Note: the PDK is modified. The flow below ran on IHP SG13G2 with a modified .lib file, in which the cells' delays, pin capacitances and power were randomly rescaled. The results are therefore not those of the original IHP SG13G2. The other PDK files (.lef, .gds, wire RC) are unchanged.

<file path="src/rtl/uart_rx.sv">
// UART receiver: 8N1, LSB first, idle-high line, internal baud counter.
// Delivers bytes on a held register with a valid/ack handshake and flags framing/overrun errors.
module uart_rx #(
    parameter int CLKS_PER_BIT = 16,
    parameter int DATA_BITS    = 8
) (
    input  logic                 clk,
    input  logic                 reset_i,
    input  logic                 rx_i,
    input  logic                 byte_ack_i,
    output logic [DATA_BITS-1:0] data_o,
    output logic                 byte_valid_o,
    output logic                 frame_err_o,
    output logic                 overrun_o,
    output logic                 busy_o,
    output logic [2:0]           state_o
);

    localparam int CNT_W = $clog2(CLKS_PER_BIT);
    localparam int BIT_W = $clog2(DATA_BITS + 1);

    localparam logic [2:0] ST_IDLE      = 3'd0;
    localparam logic [2:0] ST_START     = 3'd1;
    localparam logic [2:0] ST_DATA      = 3'd2;
    localparam logic [2:0] ST_STOP      = 3'd3;
    localparam logic [2:0] ST_WAIT_HIGH = 3'd4;

    // START is entered one edge after rx_s first reads low, so the start-bit
    // centre (half a bit after the fall reaches rx_s) is one count earlier.
    localparam logic [CNT_W-1:0] START_SAMPLE = CNT_W'(CLKS_PER_BIT / 2 - 2);
    localparam logic [CNT_W-1:0] LAST_CNT     = CNT_W'(CLKS_PER_BIT - 1);
    localparam logic [BIT_W-1:0] LAST_BIT     = BIT_W'(DATA_BITS - 1);

    logic                 sync1;
    logic                 rx_s;
    logic [2:0]           state;
    logic [CNT_W-1:0]     cnt;
    logic [BIT_W-1:0]     bit_cnt;
    logic [DATA_BITS-1:0] shift_reg;

    always_ff @(posedge clk or negedge reset_i) begin
        if (!reset_i) begin
            sync1 <= 1'b1;
            rx_s  <= 1'b1;
        end else begin
            sync1 <= rx_i;
            rx_s  <= sync1;
        end
    end

    always_ff @(posedge clk or negedge reset_i) begin
        if (!reset_i) begin
            state        <= ST_IDLE;
            cnt          <= '0;
            bit_cnt      <= '0;
            shift_reg    <= '0;
            data_o       <= '0;
            byte_valid_o <= 1'b0;
            frame_err_o  <= 1'b0;
            overrun_o    <= 1'b0;
        end else begin
            frame_err_o <= 1'b0;
            overrun_o   <= 1'b0;
            // A delivery in STOP below overrides this clear at the same edge.
            if (byte_ack_i) begin
                byte_valid_o <= 1'b0;
            end

            case (state)
                ST_IDLE: begin
                    if (!rx_s) begin
                        state <= ST_START;
                        cnt   <= '0;
                    end
                end

                ST_START: begin
                    if (cnt == START_SAMPLE) begin
                        cnt <= '0;
                        if (!rx_s) begin
                            state   <= ST_DATA;
                            bit_cnt <= '0;
                        end else begin
                            state <= ST_IDLE;
                        end
                    end else begin
                        cnt <= cnt + 1'b1;
                    end
                end

                ST_DATA: begin
                    if (cnt == LAST_CNT) begin
                        shift_reg <= {rx_s, shift_reg[DATA_BITS-1:1]};
                        cnt       <= '0;
                        bit_cnt   <= bit_cnt + 1'b1;
                        if (bit_cnt == LAST_BIT) begin
                            state <= ST_STOP;
                        end
                    end else begin
                        cnt <= cnt + 1'b1;
                    end
                end

                ST_STOP: begin
                    if (cnt == LAST_CNT) begin
                        cnt <= '0;
                        if (rx_s) begin
                            data_o       <= shift_reg;
                            byte_valid_o <= 1'b1;
                            overrun_o    <= byte_valid_o && !byte_ack_i;
                            state        <= ST_IDLE;
                        end else begin
                            frame_err_o <= 1'b1;
                            state       <= ST_WAIT_HIGH;
                        end
                    end else begin
                        cnt <= cnt + 1'b1;
                    end
                end

                // A break or stuck-low line must return high before a new start is accepted.
                ST_WAIT_HIGH: begin
                    if (rx_s) begin
                        state <= ST_IDLE;
                    end
                end

                default: begin
                    state <= ST_IDLE;
                end
            endcase
        end
    end

    assign busy_o  = (state != ST_IDLE);
    assign state_o = state;

endmodule
</file>
<file path="config.mk">
export PLATFORM = ihp-sg13g2
export DESIGN_NAME = uart_rx
export DESIGN_NICKNAME = d
export VERILOG_FILES = /design/src/rtl/uart_rx.sv
export SDC_FILE = /design/constraint.sdc
export NUM_CORES = 1
export LEC_CHECK = 0
export ABC_AREA = 1
export BUFFER_PORTS_ARGS = -buffer_cell sg13g2_buf_4
export CAP_MARGIN = 20
export CORE_MARGIN = 20
export CORE_UTILIZATION = 57
export CTS_BUF_LIST = sg13g2_buf_16
export CTS_CLUSTER_SIZE = 4
export DETAILED_ROUTE_END_ITERATION = 8
export LIB_FILES = /design/modified/sg13g2_stdcell_typ_1p20V_25C.lib
export PLACE_DENSITY = 0.83
export SYNTH_ARGS = -nofsm -noshare
export SYNTH_HDL_FRONTEND = slang
export SYNTH_SLANG_ARGS = --single-unit
export TNS_END_PERCENT = 1
</file>
<file path="constraint.sdc">
create_clock -name clk -period 1.35 [get_ports clk]
set_input_delay 0.135 -clock clk [delete_from_list [all_inputs] [get_ports clk]]
set_output_delay 0.135 -clock clk [all_outputs]
set_load 0.05 [all_outputs]
</file>
<file path="ihp-sg13g2_excerpts/config.mk">
# From ihp-sg13g2/config.mk (excerpt)
# The design's config.mk overrides what is set with ?=.
export DONT_USE_CELLS += \
sg13g2_lgcp_1 \
sg13g2_sighold \
sg13g2_slgcp_1 \
sg13g2_dfrbp_2
export CORE_MARGIN ?= 17.5
export PLACE_DENSITY ?= 0.65
export MIN_ROUTING_LAYER    ?= Metal2
export MAX_ROUTING_LAYER    ?= Metal5
</file>
<file path="ihp-sg13g2_excerpts/tech.lef">
# From ihp-sg13g2/lef/sg13g2_tech.lef (excerpt)
LAYER Metal2
  TYPE ROUTING ;
  DIRECTION VERTICAL ;
  PITCH 0.48 ;
  WIDTH 0.20 ;
END Metal2
LAYER Metal3
  TYPE ROUTING ;
  DIRECTION HORIZONTAL ;
  PITCH 0.42 ;
  WIDTH 0.20 ;
END Metal3
LAYER Metal4
  TYPE ROUTING ;
  DIRECTION VERTICAL ;
  PITCH 0.48 ;
  WIDTH 0.20 ;
END Metal4
LAYER Metal5
  TYPE ROUTING ;
  DIRECTION HORIZONTAL ;
  PITCH 0.42 ;
  WIDTH 0.20 ;
END Metal5
# From ihp-sg13g2/lef/sg13g2_stdcell.lef (excerpt)
SITE CoreSite
  CLASS CORE ;
  SIZE 0.48 BY 3.78 ;
END CoreSite
</file>
<file path="ihp-sg13g2_excerpts/setRC.tcl">
# From ihp-sg13g2/setRC.tcl (excerpt)
# kohm/um and pF/um, for estimates until the routed wires are extracted.
set_layer_rc -layer Metal2 -resistance 2.53519E-03 -capacitance 1.69121E-04
set_layer_rc -layer Metal3 -resistance 1.54329E-03 -capacitance 1.82832E-04
set_layer_rc -layer Metal4 -resistance 6.31424E-04 -capacitance 1.66454E-04
set_layer_rc -layer Metal5 -resistance 6.84051E-04 -capacitance 8.57431E-05
set_wire_rc -signal -resistance 2.07259E-03 -capacitance 1.73072E-04
set_wire_rc -clock -resistance 2.48603E-03 -capacitance 1.44812E-04
</file>
<file path="ihp-sg13g2_excerpts/modified/cells.lib">
/* modified .lib: these are not the original PDK's values */
/* Excerpt of the modified library that the flow read. Cells: for some kinds of gate, the type with
   the most total area after synthesis of the first run. It also covers part of the worst setup path
   after layout of the first run. Delay tables are given for some arcs of that path, cut to the rows
   and columns near its slews and loads. Where several tables fit an arc's edges, the slowest sets
   its delay; tables that set no delay on this path are left out. The other tables are samples, cut
   to their first index points. Everything else is left out. */
/* /design/modified/sg13g2_stdcell_typ_1p20V_25C.lib (modified) */
library (sg13g2_stdcell_typ_1p20V_25C) {
  delay_model : table_lookup;
  capacitive_load_unit (1,pf);
  leakage_power_unit : "1pW";
  time_unit : "1ns";
  voltage_unit : "1V";
  nom_voltage : 1.2;
  power_lut_template (POWER_7x7ds1) {
    variable_1 : input_transition_time;
    variable_2 : total_output_net_capacitance;
  }
  lu_table_template (TIMING_DELAY_7x7ds1) {
    variable_1 : input_net_transition;
    variable_2 : total_output_net_capacitance;
  }
  power_lut_template (passive_POWER_7x1ds1) {
    variable_1 : input_transition_time;
  }
  cell (sg13g2_a21oi_1) {
    area : 9.072;
    cell_leakage_power : 179.729;
    pin (Y) {
      direction : "output";
      function : "!((A1*A2)+B1)";
      max_capacitance : 0.3;
      timing () {
        related_pin : "A1";
        timing_sense : negative_unate;
        timing_type : combinational;
        cell_rise (TIMING_DELAY_7x7ds1) {
          index_1 ("0.0186, 0.0966, 0.174");
          index_2 ("0.001, 0.0234");
          values ( \
            "0.0403428, 0.153685", \
            "0.0624771, 0.181599", \
            "0.0745935, 0.205069" \
          );
        }
      }
      internal_power () {
        related_pin : "B1";
        rise_power (POWER_7x7ds1) {
          index_1 ("0.0186, 0.0966");
          index_2 ("0.001, 0.0234, 0.039");
          values ( \
            "0.00178587, 0.00214219, 0.00210932", \
            "0.00173854, 0.00194401, 0.00198226" \
          );
        }
      }
    }
    pin (A1) {
      direction : "input";
      capacitance : 0.00349615;
    }
    pin (A2) {
      direction : "input";
      capacitance : 0.00353741;
    }
    pin (B1) {
      direction : "input";
      capacitance : 0.00333882;
    }
  }
  cell (sg13g2_and3_1) {
    area : 12.7008;
    cell_leakage_power : 192.127;
    pin (X) {
      direction : "output";
      function : "(A*B*C)";
      max_capacitance : 0.3;
      timing () {
        related_pin : "A";
        timing_sense : positive_unate;
        timing_type : combinational;
        cell_rise (TIMING_DELAY_7x7ds1) {
          index_1 ("0.0186, 0.0966");
          index_2 ("0.001, 0.0234");
          values ( \
            "0.115972, 0.213505", \
            "0.156993, 0.255185" \
          );
        }
      }
    }
    pin (A) {
      direction : "input";
      capacitance : 0.00385429;
    }
    pin (B) {
      direction : "input";
      capacitance : 0.0038219;
    }
    pin (C) {
      direction : "input";
      capacitance : 0.00383417;
    }
  }
  cell (sg13g2_buf_1) {
    area : 7.2576;
    pin (X) {
      direction : "output";
      function : "A";
      max_capacitance : 0.3;
      timing () {
        related_pin : "A";
        timing_sense : positive_unate;
        timing_type : combinational;
        cell_rise (TIMING_DELAY_7x7ds1) {
          index_1 ("0.0966, 0.174");
          index_2 ("0.0234, 0.039");
          values ( \
            "0.207427, 0.268096", \
            "0.237383, 0.297937" \
          );
        }
      }
    }
    pin (A) {
      direction : "input";
      capacitance : 0.00242183;
    }
  }
  cell (sg13g2_buf_8) {
    area : 23.5872;
    cell_leakage_power : 498.737;
    pin (X) {
      direction : "output";
      function : "A";
      max_capacitance : 2.4;
    }
    pin (A) {
      direction : "input";
      capacitance : 0.00916538;
    }
  }
  cell (sg13g2_dfrbpq_1) {
    area : 48.9888;
    cell_leakage_power : 505.411;
    pin (Q) {
      direction : "output";
      function : "IQ";
      max_capacitance : 0.3;
      timing () {
        related_pin : "CLK";
        timing_sense : non_unate;
        timing_type : rising_edge;
        cell_rise (TIMING_DELAY_7x7ds1) {
          index_1 ("0.0186, 0.0966");
          index_2 ("0.001, 0.0234, 0.039");
          values ( \
            "0.12036, 0.170598, 0.203951", \
            "0.14929, 0.199971, 0.233413" \
          );
        }
      }
    }
    pin (CLK) {
      direction : "input";
      capacitance : 0.00398834;
      internal_power () {
        rise_power (passive_POWER_7x1ds1) {
          index_1 ("0.0186, 0.0966, 0.174");
          values ( \
            "0.00773276, 0.00746235, 0.00748083" \
          );
        }
      }
    }
    pin (D) {
      direction : "input";
      capacitance : 0.00204425;
    }
    pin (RESET_B) {
      direction : "input";
      capacitance : 0.00732479;
    }
    ff (IQ,IQN) {
      clear : "RESET_B'";
      clocked_on : "CLK";
      next_state : "D";
    }
  }
  cell (sg13g2_inv_1) {
    area : 5.4432;
    cell_leakage_power : 91.9847;
    pin (Y) {
      direction : "output";
      function : "!(A)";
      max_capacitance : 0.3;
      internal_power () {
        related_pin : "A";
        rise_power (POWER_7x7ds1) {
          index_1 ("0.0186, 0.0966");
          index_2 ("0.001, 0.0234");
          values ( \
            "0.00159429, 0.00205016", \
            "0.00159382, 0.00179639" \
          );
        }
      }
    }
    pin (A) {
      direction : "input";
      capacitance : 0.00301082;
    }
  }
  cell (sg13g2_inv_2) {
    area : 7.2576;
    pin (Y) {
      direction : "output";
      function : "!(A)";
      max_capacitance : 0.6;
      timing () {
        related_pin : "A";
        timing_sense : negative_unate;
        timing_type : combinational;
        cell_fall (TIMING_DELAY_7x7ds1) {
          index_1 ("0.0186, 0.0966");
          index_2 ("0.001, 0.0468");
          values ( \
            "0.0134962, 0.0559002", \
            "0.0266901, 0.0914542" \
          );
        }
      }
    }
    pin (A) {
      direction : "input";
      capacitance : 0.00595862;
    }
  }
  cell (sg13g2_nand2_1) {
    area : 7.2576;
    cell_leakage_power : 67.4338;
    pin (Y) {
      direction : "output";
      function : "!(A*B)";
      max_capacitance : 0.3;
      timing () {
        related_pin : "A";
        timing_sense : negative_unate;
        timing_type : combinational;
        cell_fall (TIMING_DELAY_7x7ds1) {
          index_1 ("0.174, 0.3294");
          index_2 ("0.001, 0.0234, 0.039");
          values ( \
            "0.0920818, 0.281677, 0.378266", \
            "0.116668, 0.360017, 0.473329" \
          );
        }
      }
    }
    pin (A) {
      direction : "input";
      capacitance : 0.00346312;
    }
    pin (B) {
      direction : "input";
      capacitance : 0.00357374;
    }
  }
  cell (sg13g2_nand2_2) {
    area : 10.8864;
    pin (Y) {
      direction : "output";
      function : "!(A*B)";
      max_capacitance : 0.6;
      timing () {
        related_pin : "B";
        timing_sense : negative_unate;
        timing_type : combinational;
        cell_fall (TIMING_DELAY_7x7ds1) {
          index_1 ("0.0186, 0.0966, 0.174");
          index_2 ("0.001, 0.0468");
          values ( \
            "0.0469557, 0.186459", \
            "0.0802977, 0.238214", \
            "0.0990168, 0.282384" \
          );
        }
      }
    }
    pin (A) {
      direction : "input";
      capacitance : 0.00670994;
    }
    pin (B) {
      direction : "input";
      capacitance : 0.00685576;
    }
  }
  cell (sg13g2_nor2_1) {
    area : 7.2576;
    cell_leakage_power : 82.9235;
    pin (Y) {
      direction : "output";
      function : "!(A+B)";
      max_capacitance : 0.3;
    }
    pin (A) {
      direction : "input";
      capacitance : 0.00328393;
    }
    pin (B) {
      direction : "input";
      capacitance : 0.00315258;
    }
  }
  cell (sg13g2_nor2_2) {
    area : 10.8864;
    pin (Y) {
      direction : "output";
      function : "!(A+B)";
      max_capacitance : 0.3;
      timing () {
        related_pin : "B";
        timing_sense : negative_unate;
        timing_type : combinational;
        cell_rise (TIMING_DELAY_7x7ds1) {
          index_1 ("0.0186, 0.0966, 0.174");
          index_2 ("0.001, 0.0234, 0.039");
          values ( \
            "0.0332352, 0.106269, 0.155123", \
            "0.0551958, 0.142569, 0.19252", \
            "0.0664962, 0.172926, 0.227295" \
          );
        }
      }
    }
    pin (A) {
      direction : "input";
      capacitance : 0.00626759;
    }
    pin (B) {
      direction : "input";
      capacitance : 0.00605267;
    }
  }
  cell (sg13g2_o21ai_1) {
    area : 9.072;
    cell_leakage_power : 94.98;
    pin (Y) {
      direction : "output";
      function : "!((A1+A2)*B1)";
      max_capacitance : 0.3;
      timing () {
        related_pin : "B1";
        timing_sense : negative_unate;
        timing_type : combinational;
        when : "(!A1 * A2)";
        cell_rise (TIMING_DELAY_7x7ds1) {
          index_1 ("0.0966, 0.174");
          index_2 ("0.001, 0.0234");
          values ( \
            "0.0464926, 0.136948", \
            "0.0581364, 0.170609" \
          );
        }
      }
    }
    pin (A1) {
      direction : "input";
      capacitance : 0.00482132;
    }
    pin (A2) {
      direction : "input";
      capacitance : 0.00477706;
    }
    pin (B1) {
      direction : "input";
      capacitance : 0.00458977;
    }
  }
  cell (sg13g2_xnor2_1) {
    area : 14.5152;
    cell_leakage_power : 192.819;
    pin (Y) {
      direction : "output";
      function : "!(A^B)";
      max_capacitance : 0.3;
      timing () {
        related_pin : "A";
        timing_sense : non_unate;
        timing_type : combinational;
        cell_rise (TIMING_DELAY_7x7ds1) {
          index_1 ("0.0186, 0.0966, 0.174");
          index_2 ("0.001, 0.0234, 0.039");
          values ( \
            "0.0636434, 0.218106, 0.323326", \
            "0.0958672, 0.255742, 0.361388", \
            "0.115885, 0.288249, 0.394808" \
          );
        }
      }
    }
    pin (A) {
      direction : "input";
      capacitance : 0.00668993;
    }
    pin (B) {
      direction : "input";
      capacitance : 0.00605509;
    }
  }
}
</file>
# results with the modified .lib
Cells and area after synthesis of the first run, for the excerpt's cell types
{"lib_cell": "dfrbpq_1", "n": 32, "area_um2": 1567.6}
{"lib_cell": "a21oi_1", "n": 28, "area_um2": 254.0}
{"lib_cell": "inv_1", "n": 46, "area_um2": 250.4}
{"lib_cell": "nor2_1", "n": 22, "area_um2": 159.7}
{"lib_cell": "nand2_1", "n": 10, "area_um2": 72.6}
{"lib_cell": "buf_8", "n": 3, "area_um2": 70.8}
{"lib_cell": "nor2_2", "n": 5, "area_um2": 54.4}
{"lib_cell": "o21ai_1", "n": 5, "area_um2": 45.4}
{"lib_cell": "xnor2_1", "n": 2, "area_um2": 29.0}
{"lib_cell": "inv_2", "n": 2, "area_um2": 14.5}
{"lib_cell": "and3_1", "n": 1, "area_um2": 12.7}
{"lib_cell": "nand2_2", "n": 1, "area_um2": 10.9}
{"lib_cell": "other types (7)", "n": 25, "area_um2": 250.3}
{"lib_cell": "all cells", "n": 182, "area_um2": 2792.3}

Slew, load and delay along the final worst setup path of the first run
With extracted wires. A load is pins plus wire; the timer also models wire resistance, so a delay can differ from the table's value at that load.
{"block": "layout_launch", "path_type": "register to register", "launch_clk_at_ns": 0.2379}
{"lib_cell": "dfrbpq_1", "arc": "CLK to Q", "edge_in_out": "rise to rise", "input_wire_delay_ns": 0.0000, "in_slew_ns": 0.0304, "output_load_pF": 0.0165, "cell_delay_ns": 0.1594}
{"lib_cell": "nand2_2", "arc": "B to Y", "edge_in_out": "rise to fall", "input_wire_delay_ns": 0.0002, "in_slew_ns": 0.0577, "output_load_pF": 0.0144, "cell_delay_ns": 0.1070}
{"lib_cell": "nor2_2", "arc": "B to Y", "edge_in_out": "fall to rise", "input_wire_delay_ns": 0.0001, "in_slew_ns": 0.0812, "output_load_pF": 0.0125, "cell_delay_ns": 0.0941}
{"lib_cell": "inv_2", "arc": "A to Y", "edge_in_out": "rise to fall", "input_wire_delay_ns": 0.0001, "in_slew_ns": 0.0808, "output_load_pF": 0.0127, "cell_delay_ns": 0.0394}
{"lib_cell": "nor2_2", "arc": "B to Y", "edge_in_out": "fall to rise", "input_wire_delay_ns": 0.0001, "in_slew_ns": 0.0273, "output_load_pF": 0.0143, "cell_delay_ns": 0.0800}
{"lib_cell": "inv_2", "arc": "A to Y", "edge_in_out": "rise to fall", "input_wire_delay_ns": 0.0001, "in_slew_ns": 0.0803, "output_load_pF": 0.0235, "cell_delay_ns": 0.0532}
{"lib_cell": "nor2_2", "arc": "B to Y", "edge_in_out": "fall to rise", "input_wire_delay_ns": 0.0002, "in_slew_ns": 0.0412, "output_load_pF": 0.0258, "cell_delay_ns": 0.1242}
{"lib_cell": "buf_1", "arc": "A to X", "edge_in_out": "rise to rise", "input_wire_delay_ns": 0.0002, "in_slew_ns": 0.1302, "output_load_pF": 0.0348, "cell_delay_ns": 0.2647}
{"lib_cell": "nand2_1", "arc": "A to Y", "edge_in_out": "rise to fall", "input_wire_delay_ns": 0.0003, "in_slew_ns": 0.2053, "output_load_pF": 0.0058, "cell_delay_ns": 0.1395}
{"lib_cell": "o21ai_1", "arc": "B1 to Y", "edge_in_out": "fall to rise", "input_wire_delay_ns": 0.0000, "in_slew_ns": 0.1027, "output_load_pF": 0.0034, "cell_delay_ns": 0.0573}
{"block": "layout_path_end", "arrival_ns": 1.3579, "required_time_ns": 1.4868, "setup_slack_ns": 0.1290}

# results with the modified .lib
==> results of run 1 <==
## per-stage QoR
stage / power, W / worst slack [ns]
final: 0.00361 / 0.129
after global routing: 0.00381 / 0.0159
after CTS: 0.00363 / 0.135
after detailed placement: 0.00240 / 0.152
after global placement: 0.00234 / 0.194
after floorplan: 0.00209 / 0.182
## Yosys cell counts, types with 2 or more instances
cell type	n
inv_1	46
dfrbpq_1	32
a21oi_1	28
nor2_1	22
nor2b_1	12
nand2_1	10
nor3_1	7
nor2_2	5
o21ai_1	5
buf_8	3
a21oi_2	2
inv_2	2
xnor2_1	2
## power breakdown
part | internal, W | switching (W)
Clock | 0.000847 | 0.000371
Combinational | 0.000310 | 0.000702
Sequential | 0.00121 | 0.000167
Total | 0.00237 | 0.00124
## final cells by class
type,instances,share of cell area
repair buffers,27,0.0964
clock buffers,9,0.118
inverters,48,0.0765
multi-input cells,99,0.257
flip-flops and latches,32,0.453
## logic make-up after synthesis
| kind of cell | count (synthesis) | share of synthesized area |
|---|---|---|
| AO/OA/AOI/OAI | 36 | 0.121 |
| XOR/XNOR | 3 | 0.0156 |
| buffers and inverters | 51 | 0.120 |
| flip-flops | 32 | 0.561 |
| AND/OR/NAND/NOR | 60 | 0.181 |
## metal layers
metal   up-vias  GRT usage  routed length [um]
Metal5        -          0                   0
Metal4        0          0                 157
Metal1      647          -                   -
Metal2      517      0.147                2420
Metal3       28     0.0809                1740
## path summary, 6_finish.rpt
kind	cells after the start	from	to	slack, ns
setup reg to reg	9	cnt[1]	shift_reg[3]	0.13
max in group asynchronous	2	reset_i	byte_valid_o	0.78
min in group asynchronous	1	reset_i	cnt[3]	0.14
hold / removal	2	rx_i	sync1	0.03
hold reg to reg	0	sync1	rx_s	0.15
setup / recovery	9	cnt[1]	shift_reg[3]	0.13
## placed cells by master (no fill, tap or decap)
cell / n
nor2_2: 5
inv_1: 46
a22oi_1: 1
buf_2: 4
dfrbpq_1: 32
nor4_1: 1
xnor2_1: 2
buf_4: 18
nor2_1: 22
buf_16: 9
inv_2: 2
buf_1: 5
nor2b_2: 1
nor3_1: 7
a21oi_1: 28
a21oi_2: 2
nor2b_1: 12
and3_1: 1
o21ai_1: 5
nand2_2: 1
nand2_1: 10
xor2_1: 1
==> flow_summary.json, run 1 <==
{
  "status": "finished clean",
  "fin_area_um2": 3460,
  "h-tree-depth": 3,
  "drive_gt1_frac": 0.195,
  "synthesis.nets": 186,
  "multi_input_area_um2": 889,
  "avgSynthCellArea_um2": 15.3,
  "portBuffers": 18,
  "vias": 1192,
  "hold_buffers": 0,
  "yosysTopAreaCellShare": 0.561,
  "finalHoldViolations": 0,
  "setup_viol": 0,
  "max_slew_margin": 0.859,
  "max_freq_mhz": 819,
  "place.gp.congestion": 0.476,
  "grt_pass1_wl_mm": 7.36,
  "syn_to_final_growth_pct": 24.0,
  "yosysUniqueCellTypes": 19,
  "crit_chain": "nand2_2 > nor2_2 > inv_2 > nor2_2 > inv_2 > nor2_2 > buf_1 > nand2_1 > o21ai_1",
  "wire_per_inst_um": 20.1,
  "core_um2": 4470,
  "grt_pass1_vias": 1203,
  "crit_top_cell": "nor2_2",
  "cp.required_ns": 1.49,
  "ys_seq_area_frac": 0.561,
  "clk_latency_ns": 0.24,
  "min_period_over_period": 0.904,
  "cts_root_buffer": "buf_16",
  "fp.dieH_um": 110,
  "dieArea_um2": 12100,
  "antenna_found_initial": 0,
  "ant_nets": 0,
  "fin_util": 0.774,
  "ys_warn_count": 1,
  "dpl_cell_area_um2": 3060,
  "drc": 0,
  "start_util": 0.624,
  "cap_violations": 0,
  "vdd_drop_max_mv": 8.79,
  "cpPeakStageDelay_ns": 0.26,
  "drv_fanout": 0,
  "yosysTopAreaCell": "dfrbpq_1",
  "dpl.cell_count": 206,
  "synth_area_leaders": "dfrbpq_1, a21oi_1, inv_1, nor2_1, nor2b_1",
  "p_per_area_nw_per_um2": 1040,
  "synth-seq-cells": 32,
  "cts_tree": "done",
  "io_pins": 19,
  "regArea_um2": 1570,
  "hp-class": "input pin to flop",
  "nWellTaps": 0,
  "fin_skew_ns": 0.00526,
  "min_period_ns": 1.22,
  "track_usage": 0.0547,
  "postCtsSetupBuffers": 0,
  "holdWs_ns": 0.0328,
  "critPathCaptureType": "flop",
  "diodes": 0,
  "dr.pass1.iters": 4,
  "maxSlewViolCount": 0,
  "cp-start-kind": "flop",
  "nets": 221,
  "arrival_ns": 1.36,
  "rows": 17,
  "path_buf_inv": 3,
  "clock_sinks": 32,
  "nFillCells": 179,
  "rsz0062_at_grt": "false",
  "grt_overflow": 0,
  "synthCells": 182,
  "viasPerCell": 5.54,
  "cts_buffers": 9,
  "critPathMaxFanout": 6,
  "dr.first_iter.drc_count": 67,
  "cts_resized": 0,
  "die_w_um": 110,
  "ys.flop_type": "dfrbpq_1",
  "tightest_slew_ns": 0.353,
  "p_leak_nw": 91.1,
  "grt_max_degree": 9,
  "critPathKind": "flop to flop",
  "fin_setup_tns_ns": 0,
  "place_hpwl_mm": 3.43,
  "crit_family": "simple AND/OR/NAND/NOR gates",
  "wirelength_mm": 4.32,
  "final_cells": 215,
  "synthesis.area_um2": 2790,
  "clk_pin_slew_ns": 0.03,
  "cts_buffer_depth": 2,
  "crit_path_top_delay_cell": "buf_1"
}
Note: power is estimated with default switching activity, not from simulation.
==> inputs of run 2 (changes only) <==
==> constraint.sdc (replaced) <==
create_clock -name clk -period 1.35 [get_ports clk]
set_input_delay 0.135 -clock clk [delete_from_list [all_inputs] [get_ports clk]]
set_output_delay 0.135 -clock clk [all_outputs]
set_load 0.1 [all_outputs]
# results with the modified .lib
==> run 2 against run 1 <==
  * Critical path depth is the same
  * Sequential power is essentially flat
  * First-iteration DRC count fell by 6.0%
  * Utilization increased by 0.16 points
  * Maximum frequency increased by 2.1%
  * Highest routed layer unchanged
==> flow_summary.json, run 2 (synthesis results as in run 1) <==
{
  "place.gp.congestion": 0.477,
  "fin_setup_tns_ns": 0,
  "switchingPower_w": 0.00145,
  "wire_per_inst_um": 20.7,
  "dieArea_um2": 12100,
  "hp-class": "input pin to flop",
  "regArea_um2": 1570,
  "drive_gt1_frac": 0.194,
  "cts_root_buffer": "buf_16",
  "dr.first_iter.drc_count": 63,
  "dr.pass1.iters": 4,
  "fp.dieH_um": 110,
  "nWellTaps": 0,
  "place_hpwl_mm": 3.35,
  "p_leak_nw": 90.7,
  "setup_viol": 0,
  "vias": 1233,
  "clock_sinks": 32,
  "nFillCells": 171,
  "multi_input_area_um2": 889,
  "io_pins": 19,
  "min_period_ns": 1.20,
  "cap_violations": 0,
  "max_slew_margin": 0.845,
  "setup_ws_ns": 0.154,
  "cts_buffers": 9,
  "h-tree-depth": 3,
  "cts_tree": "done",
  "wirelength_mm": 4.48,
  "diodes": 0,
  "track_usage": 0.0562,
  "dr_wl_metal4_um": 217,
  "critPathCaptureType": "flop",
  "maxSlewViolCount": 0,
  "vdd_drop_max_mv": 7.81,
  "die_w_um": 110,
  "p_per_area_nw_per_um2": 1100,
  "clk_latency_ns": 0.24,
  "dp_slack_ns": 0.187,
  "ant_nets": 0,
  "core_um2": 4470,
  "p_int_w": 0.00237,
  "portBuffers": 18,
  "nets": 222,
  "reg2regPathDepth": 9,
  "dpl.cell_count": 207,
  "hold_buffers": 0,
  "fin_skew_ns": 0.00293,
  "rows": 17,
  "clkPwrFrac": 0.320,
  "clk_pin_slew_ns": 0.03,
  "cp.required_ns": 1.50,
  "drc": 0,
  "arrival_ns": 1.35,
  "grt_pass1_wl_mm": 7.52,
  "postCtsSetupBuffers": 0,
  "min_period_over_period": 0.886,
  "seqPwrFrac": 0.362,
  "fin_util": 0.776,
  "wl_metal3_mm": 1.75,
  "antenna_found_initial": 0,
  "rsz0062_at_grt": "false",
  "highest_layer": "Metal4",
  "status": "finished clean",
  "grt_pass1_vias": 1246,
  "combPwrFrac": 0.317,
  "final_cells": 216,
  "cp-start-kind": "flop",
  "tightest_slew_ns": 0.387,
  "critPathKind": "flop to flop",
  "timing.hold.worst_path_depth": 2,
  "grt_overflow": 0,
  "cts_resized": 0,
  "critPathMaxFanout": 8,
  "finalHoldViolations": 0,
  "grt_max_degree": 9,
  "p_sw_frac": 0.379,
  "drv_fanout": 0,
  "syn_to_final_growth_pct": 24.3,
  "layout_common_cells": "inv_1, dfrbpq_1, a21oi_1, nor2_1, buf_4",
  "max_freq_mhz": 836,
  "start_util": 0.624,
  "metal2Wirelength_mm": 2.51,
  "cts_buffer_depth": 2,
  "mostFrequentLayoutCell": "inv_1",
  "viasPerCell": 5.71
}
run 2: cell types whose count changed in the layout (fill, tap and decap cells not counted):
cell | before | now
inv_1 | 46 | 45
buf_1 | 5 | 7
buf_2 | 4 | 3
inv_2 | 2 | 3
run 2: cell type report:
type,instances,area share
Sequential cell,32,0.452
Multi-Input combinational cell,99,0.256
Clock buffer,9,0.118
Timing Repair Buffer,28,0.0978
Inverter,48,0.0768
run 2: worst max-delay path, stage by stage, from the launching register on:
cell	delay (ns)
dfrbpq_1	0.19
nor2_1	0.09
inv_1	0.04
nor2_1	0.11
inv_1	0.10
nor2_2	0.16
buf_1	0.24
nor2_1	0.08
a21oi_1	0.07
inv_1	0.03
run 2: final timing paths:
| check | startpoint | to | slack, ns |
|---|---|---|---|
| setup / recovery | state_o[2] | shift_reg[7] | 0.15 |
| hold / removal | rx_i | sync1 | 0.03 |
| setup reg to reg | state_o[2] | shift_reg[7] | 0.15 |
| hold reg to reg | sync1 | rx_s | 0.15 |
| max in group asynchronous | reset_i | overrun_o | 0.79 |
| min in group asynchronous | reset_i | shift_reg[2] | 0.11 |
run 2: layer usage:
layer,up-vias,global-route usage
Metal1,654,-
Metal2,530,0.158
Metal3,49,0.0762
Metal4,0,0.00158
Metal5,-,0
run 2: metrics by stage:
step	hold WS (ns)	total power (W)	area [um2]
6_report	0.0324	0.00382	3470
5_1_grt	0.0326	0.00401	3470
4_1_cts	0.0276	0.00384	3470
3_5_place_dp	0.146	0.00259	3060
3_3_place_gp	0.143	0.00255	3060
2_1_floorplan	0.142	0.00229	2790
run 2: power by group through the flow:
stage | registers, W | logic (W) | clock network, W
2_1_floorplan | 0.00170 | 0.000583 | 0
3_3_place_gp | 0.00138 | 0.00117 | 0
3_5_place_dp | 0.00139 | 0.00120 | 0
4_1_cts | 0.00139 | 0.00122 | 0.00124
5_1_grt | 0.00141 | 0.00132 | 0.00127
6_report | 0.00138 | 0.00121 | 0.00122
==> inputs of run 3 (changes only) <==
--- a/config.mk
+++ b/config.mk
@@ -5,16 +5,16 @@
 export SDC_FILE = /design/constraint.sdc
 export NUM_CORES = 1
 export LEC_CHECK = 0
-export ABC_AREA = 1
 export BUFFER_PORTS_ARGS = -buffer_cell sg13g2_buf_4
 export CAP_MARGIN = 20
 export CORE_MARGIN = 20
-export CORE_UTILIZATION = 57
+export CORE_UTILIZATION = 56
 export CTS_BUF_LIST = sg13g2_buf_16
 export CTS_CLUSTER_SIZE = 4
 export DETAILED_ROUTE_END_ITERATION = 8
 export LIB_FILES = /design/modified/sg13g2_stdcell_typ_1p20V_25C.lib
-export PLACE_DENSITY = 0.83
+export PLACE_DENSITY = 0.78
+export REMOVE_ABC_BUFFERS = 1
 export SYNTH_ARGS = -nofsm -noshare
 export SYNTH_HDL_FRONTEND = slang
 export SYNTH_SLANG_ARGS = --single-unit
# results with the modified .lib
==> run 3 against run 2 <==
  * Count of clock-buffer cells in the layout unchanged
  * Flip-flop and latch count unchanged
  * Final cell count decreased by 29%
  * Global-route usage down 0.56 points
==> flow_summary.json, run 3 <==
{
  "status": "finished clean",
  "wirelength_mm": 3.65,
  "place.gp.congestion": 0.471,
  "critPathCaptureType": "flop",
  "rows": 17,
  "antenna_found_initial": 0,
  "synth_area_leaders": "dfrbpq_1, mux2_1, nor2_1, a21oi_1, nand3_1",
  "cpPeakStageDelay_ns": 0.30,
  "clk_pin_slew_ns": 0.03,
  "dpl.cell_count": 145,
  "rsz0062_at_grt": "false",
  "cp-start-kind": "flop",
  "min_period_ns": 1.22,
  "r2r_end": "data_o[3]",
  "vdd_drop_max_mv": 11.7,
  "cp.required_ns": 1.50,
  "syn_to_final_growth_pct": 27.7,
  "diodes": 0,
  "portBuffers": 18,
  "hp-class": "input pin to flop",
  "cts_buffers": 9,
  "timing.hold.worst_path_depth": 2,
  "h-tree-depth": 3,
  "min_period_over_period": 0.907,
  "cap_violations": 0,
  "dieArea_um2": 11600,
  "setup_viol": 0,
  "clock_sinks": 32,
  "synthCells": 120,
  "yosysTopAreaCell": "dfrbpq_1",
  "postCtsSetupBuffers": 0,
  "grt_max_degree": 9,
  "dr.pass1.iters": 4,
  "crit_family": "simple AND/OR/NAND/NOR gates",
  "synthesis.area_um2": 2560,
  "mostFrequentLayoutCell": "dfrbpq_1",
  "vias": 916,
  "ant_nets": 0,
  "tightest_slew_ns": 0.399,
  "p_per_area_nw_per_um2": 858,
  "fp.dieH_um": 108,
  "ys.flop_type": "dfrbpq_1",
  "place_hpwl_mm": 2.72,
  "clk_latency_ns": 0.24,
  "viasPerCell": 5.95,
  "crit_path_top_delay_cell": "and4_2",
  "critPathKind": "flop to flop",
  "drc": 0,
  "grt_overflow": 0,
  "cts_root_buffer": "buf_16",
  "finalHoldViolations": 0,
  "max_slew_margin": 0.841,
  "avgSynthCellArea_um2": 21.3,
  "grt_pass1_wl_mm": 6.09,
  "r2r_start": "cnt[1]",
  "track_usage": 0.0507,
  "regToRegSetupSlack_ns": 0.13,
  "final_cells": 154,
  "critPathMaxFanout": 8,
  "wire_per_inst_um": 23.7,
  "p_leak_nw": 92.5,
  "crit_chain": "and4_2 > nand3_1 > nor2_2 > buf_8 > mux2_1",
  "hold_path_end": "sync1",
  "ys_seq_area_frac": 0.613,
  "maxSlewViolCount": 0,
  "drive_gt1_frac": 0.208,
  "ys_warn_count": 1,
  "dr.first_iter.drc_count": 28,
  "io_pins": 19,
  "core_um2": 4320,
  "cts_resized": 0,
  "cts_buffer_depth": 2,
  "drv_fanout": 0,
  "nWellTaps": 0,
  "max_freq_mhz": 817,
  "fin_util": 0.756,
  "yosysTopAreaCellShare": 0.613,
  "finalPower_w": 0.00280,
  "die_w_um": 108,
  "fin_skew_ns": 0.00344,
  "start_util": 0.592,
  "path_buf_inv": 1,
  "yosysUniqueCellTypes": 26,
  "cts_tree": "done",
  "synth-seq-cells": 32,
  "nets": 160,
  "ys_top_cells_by_count": "dfrbpq_1, mux2_1, nor2_1",
  "arrival_ns": 1.37,
  "reg2regPathDepth": 5,
  "synth_most_common_cell": "dfrbpq_1",
  "layout_common_cells": "dfrbpq_1, buf_4, mux2_1",
  "hold_start": "rx_i",
  "grt_pass1_vias": 986,
  "hold_buffers": 0
}
## run 3: cell count changes after synthesis, sizes merged, moves of 3 or more
| cell | delta |
|---|---|
| nor2 | -17 |
| nand3 | +6 |
| inv | -43 |
| and2 | +3 |
| nor2b | -10 |
| mux2 | +17 |
| a21o | +4 |
| a21oi | -24 |
| nand2b | +4 |
| nor3 | -4 |
| or2 | +4 |
| nand2 | -5 |
## run 3: layout make-up
class / count / area, um2
Inverter: 5 / 27.2
Sequential cell: 32 / 1570
Timing Repair Buffer: 29 / 359
Clock buffer: 9 / 408
Fill cell: 156 / 1050
Multi-Input combinational cell: 79 / 904
## run 3: worst max-delay path by stage
stage	start	end	slack, ns	depth (start not counted)
2_1_floorplan	state_o[1]	state_o[0]	-0.31	4
3_3_place_gp	cnt[1]	data_o[0]	0.13	5
3_5_place_dp	cnt[1]	data_o[0]	0.12	5
4_1_cts	cnt[1]	data_o[3]	0.12	5
5_1_grt	cnt[1]	shift_reg[3]	0.03	4
6_report	cnt[1]	data_o[3]	0.13	5
## run 3: worst reg2reg max path, stage delays in order (launching register included)
cell	delay, ns
dfrbpq_1	0.18
and4_2	0.30
nand3_1	0.19
nor2_2	0.15
buf_8	0.18
mux2_1	0.13
## run 3: cell families (layout without fill, tap and decap cells)
group,count (synthesis),after routing,synth area share
AOI/OAI and AO/OA,15,15,0.0596
xor gates and xnor gates,4,4,0.0227
buffers and inverters,9,43,0.0340
and+or+nand+nor,43,43,0.150
DFF,32,32,0.613
muxes,17,17,0.121
## run 3: report_power, final
group / total [W] / switching (W) / internal (W)
Clock: 0.00122 / 0.000371 / 0.000847
Sequential: 0.00110 / 0.000101 / 0.00100
Combinational: 0.000480 / 0.000323 / 0.000157
## run 3: layer usage
layer | up-vias | track usage | wire length [um]
Metal4 | 0 | 0 | 29
Metal5 | - | 0 | 0
Metal3 | 8 | 0.0784 | 1540
Metal2 | 402 | 0.131 | 2080
Metal1 | 506 | - | -
## run 3: per-stage QoR
stage / TNS, ns / cell area, um2 / setup WS, ns / hold WS [ns]
2_1_floorplan: -2.59 / 2500 / -0.314 / 0.142
3_3_place_gp: 0 / 2860 / 0.126 / 0.143
3_5_place_dp: 0 / 2860 / 0.124 / 0.142
4_1_cts: 0 / 3270 / 0.122 / 0.0281
5_1_grt: 0 / 3270 / 0.0283 / 0.0378
6_report: 0 / 3270 / 0.126 / 0.0349
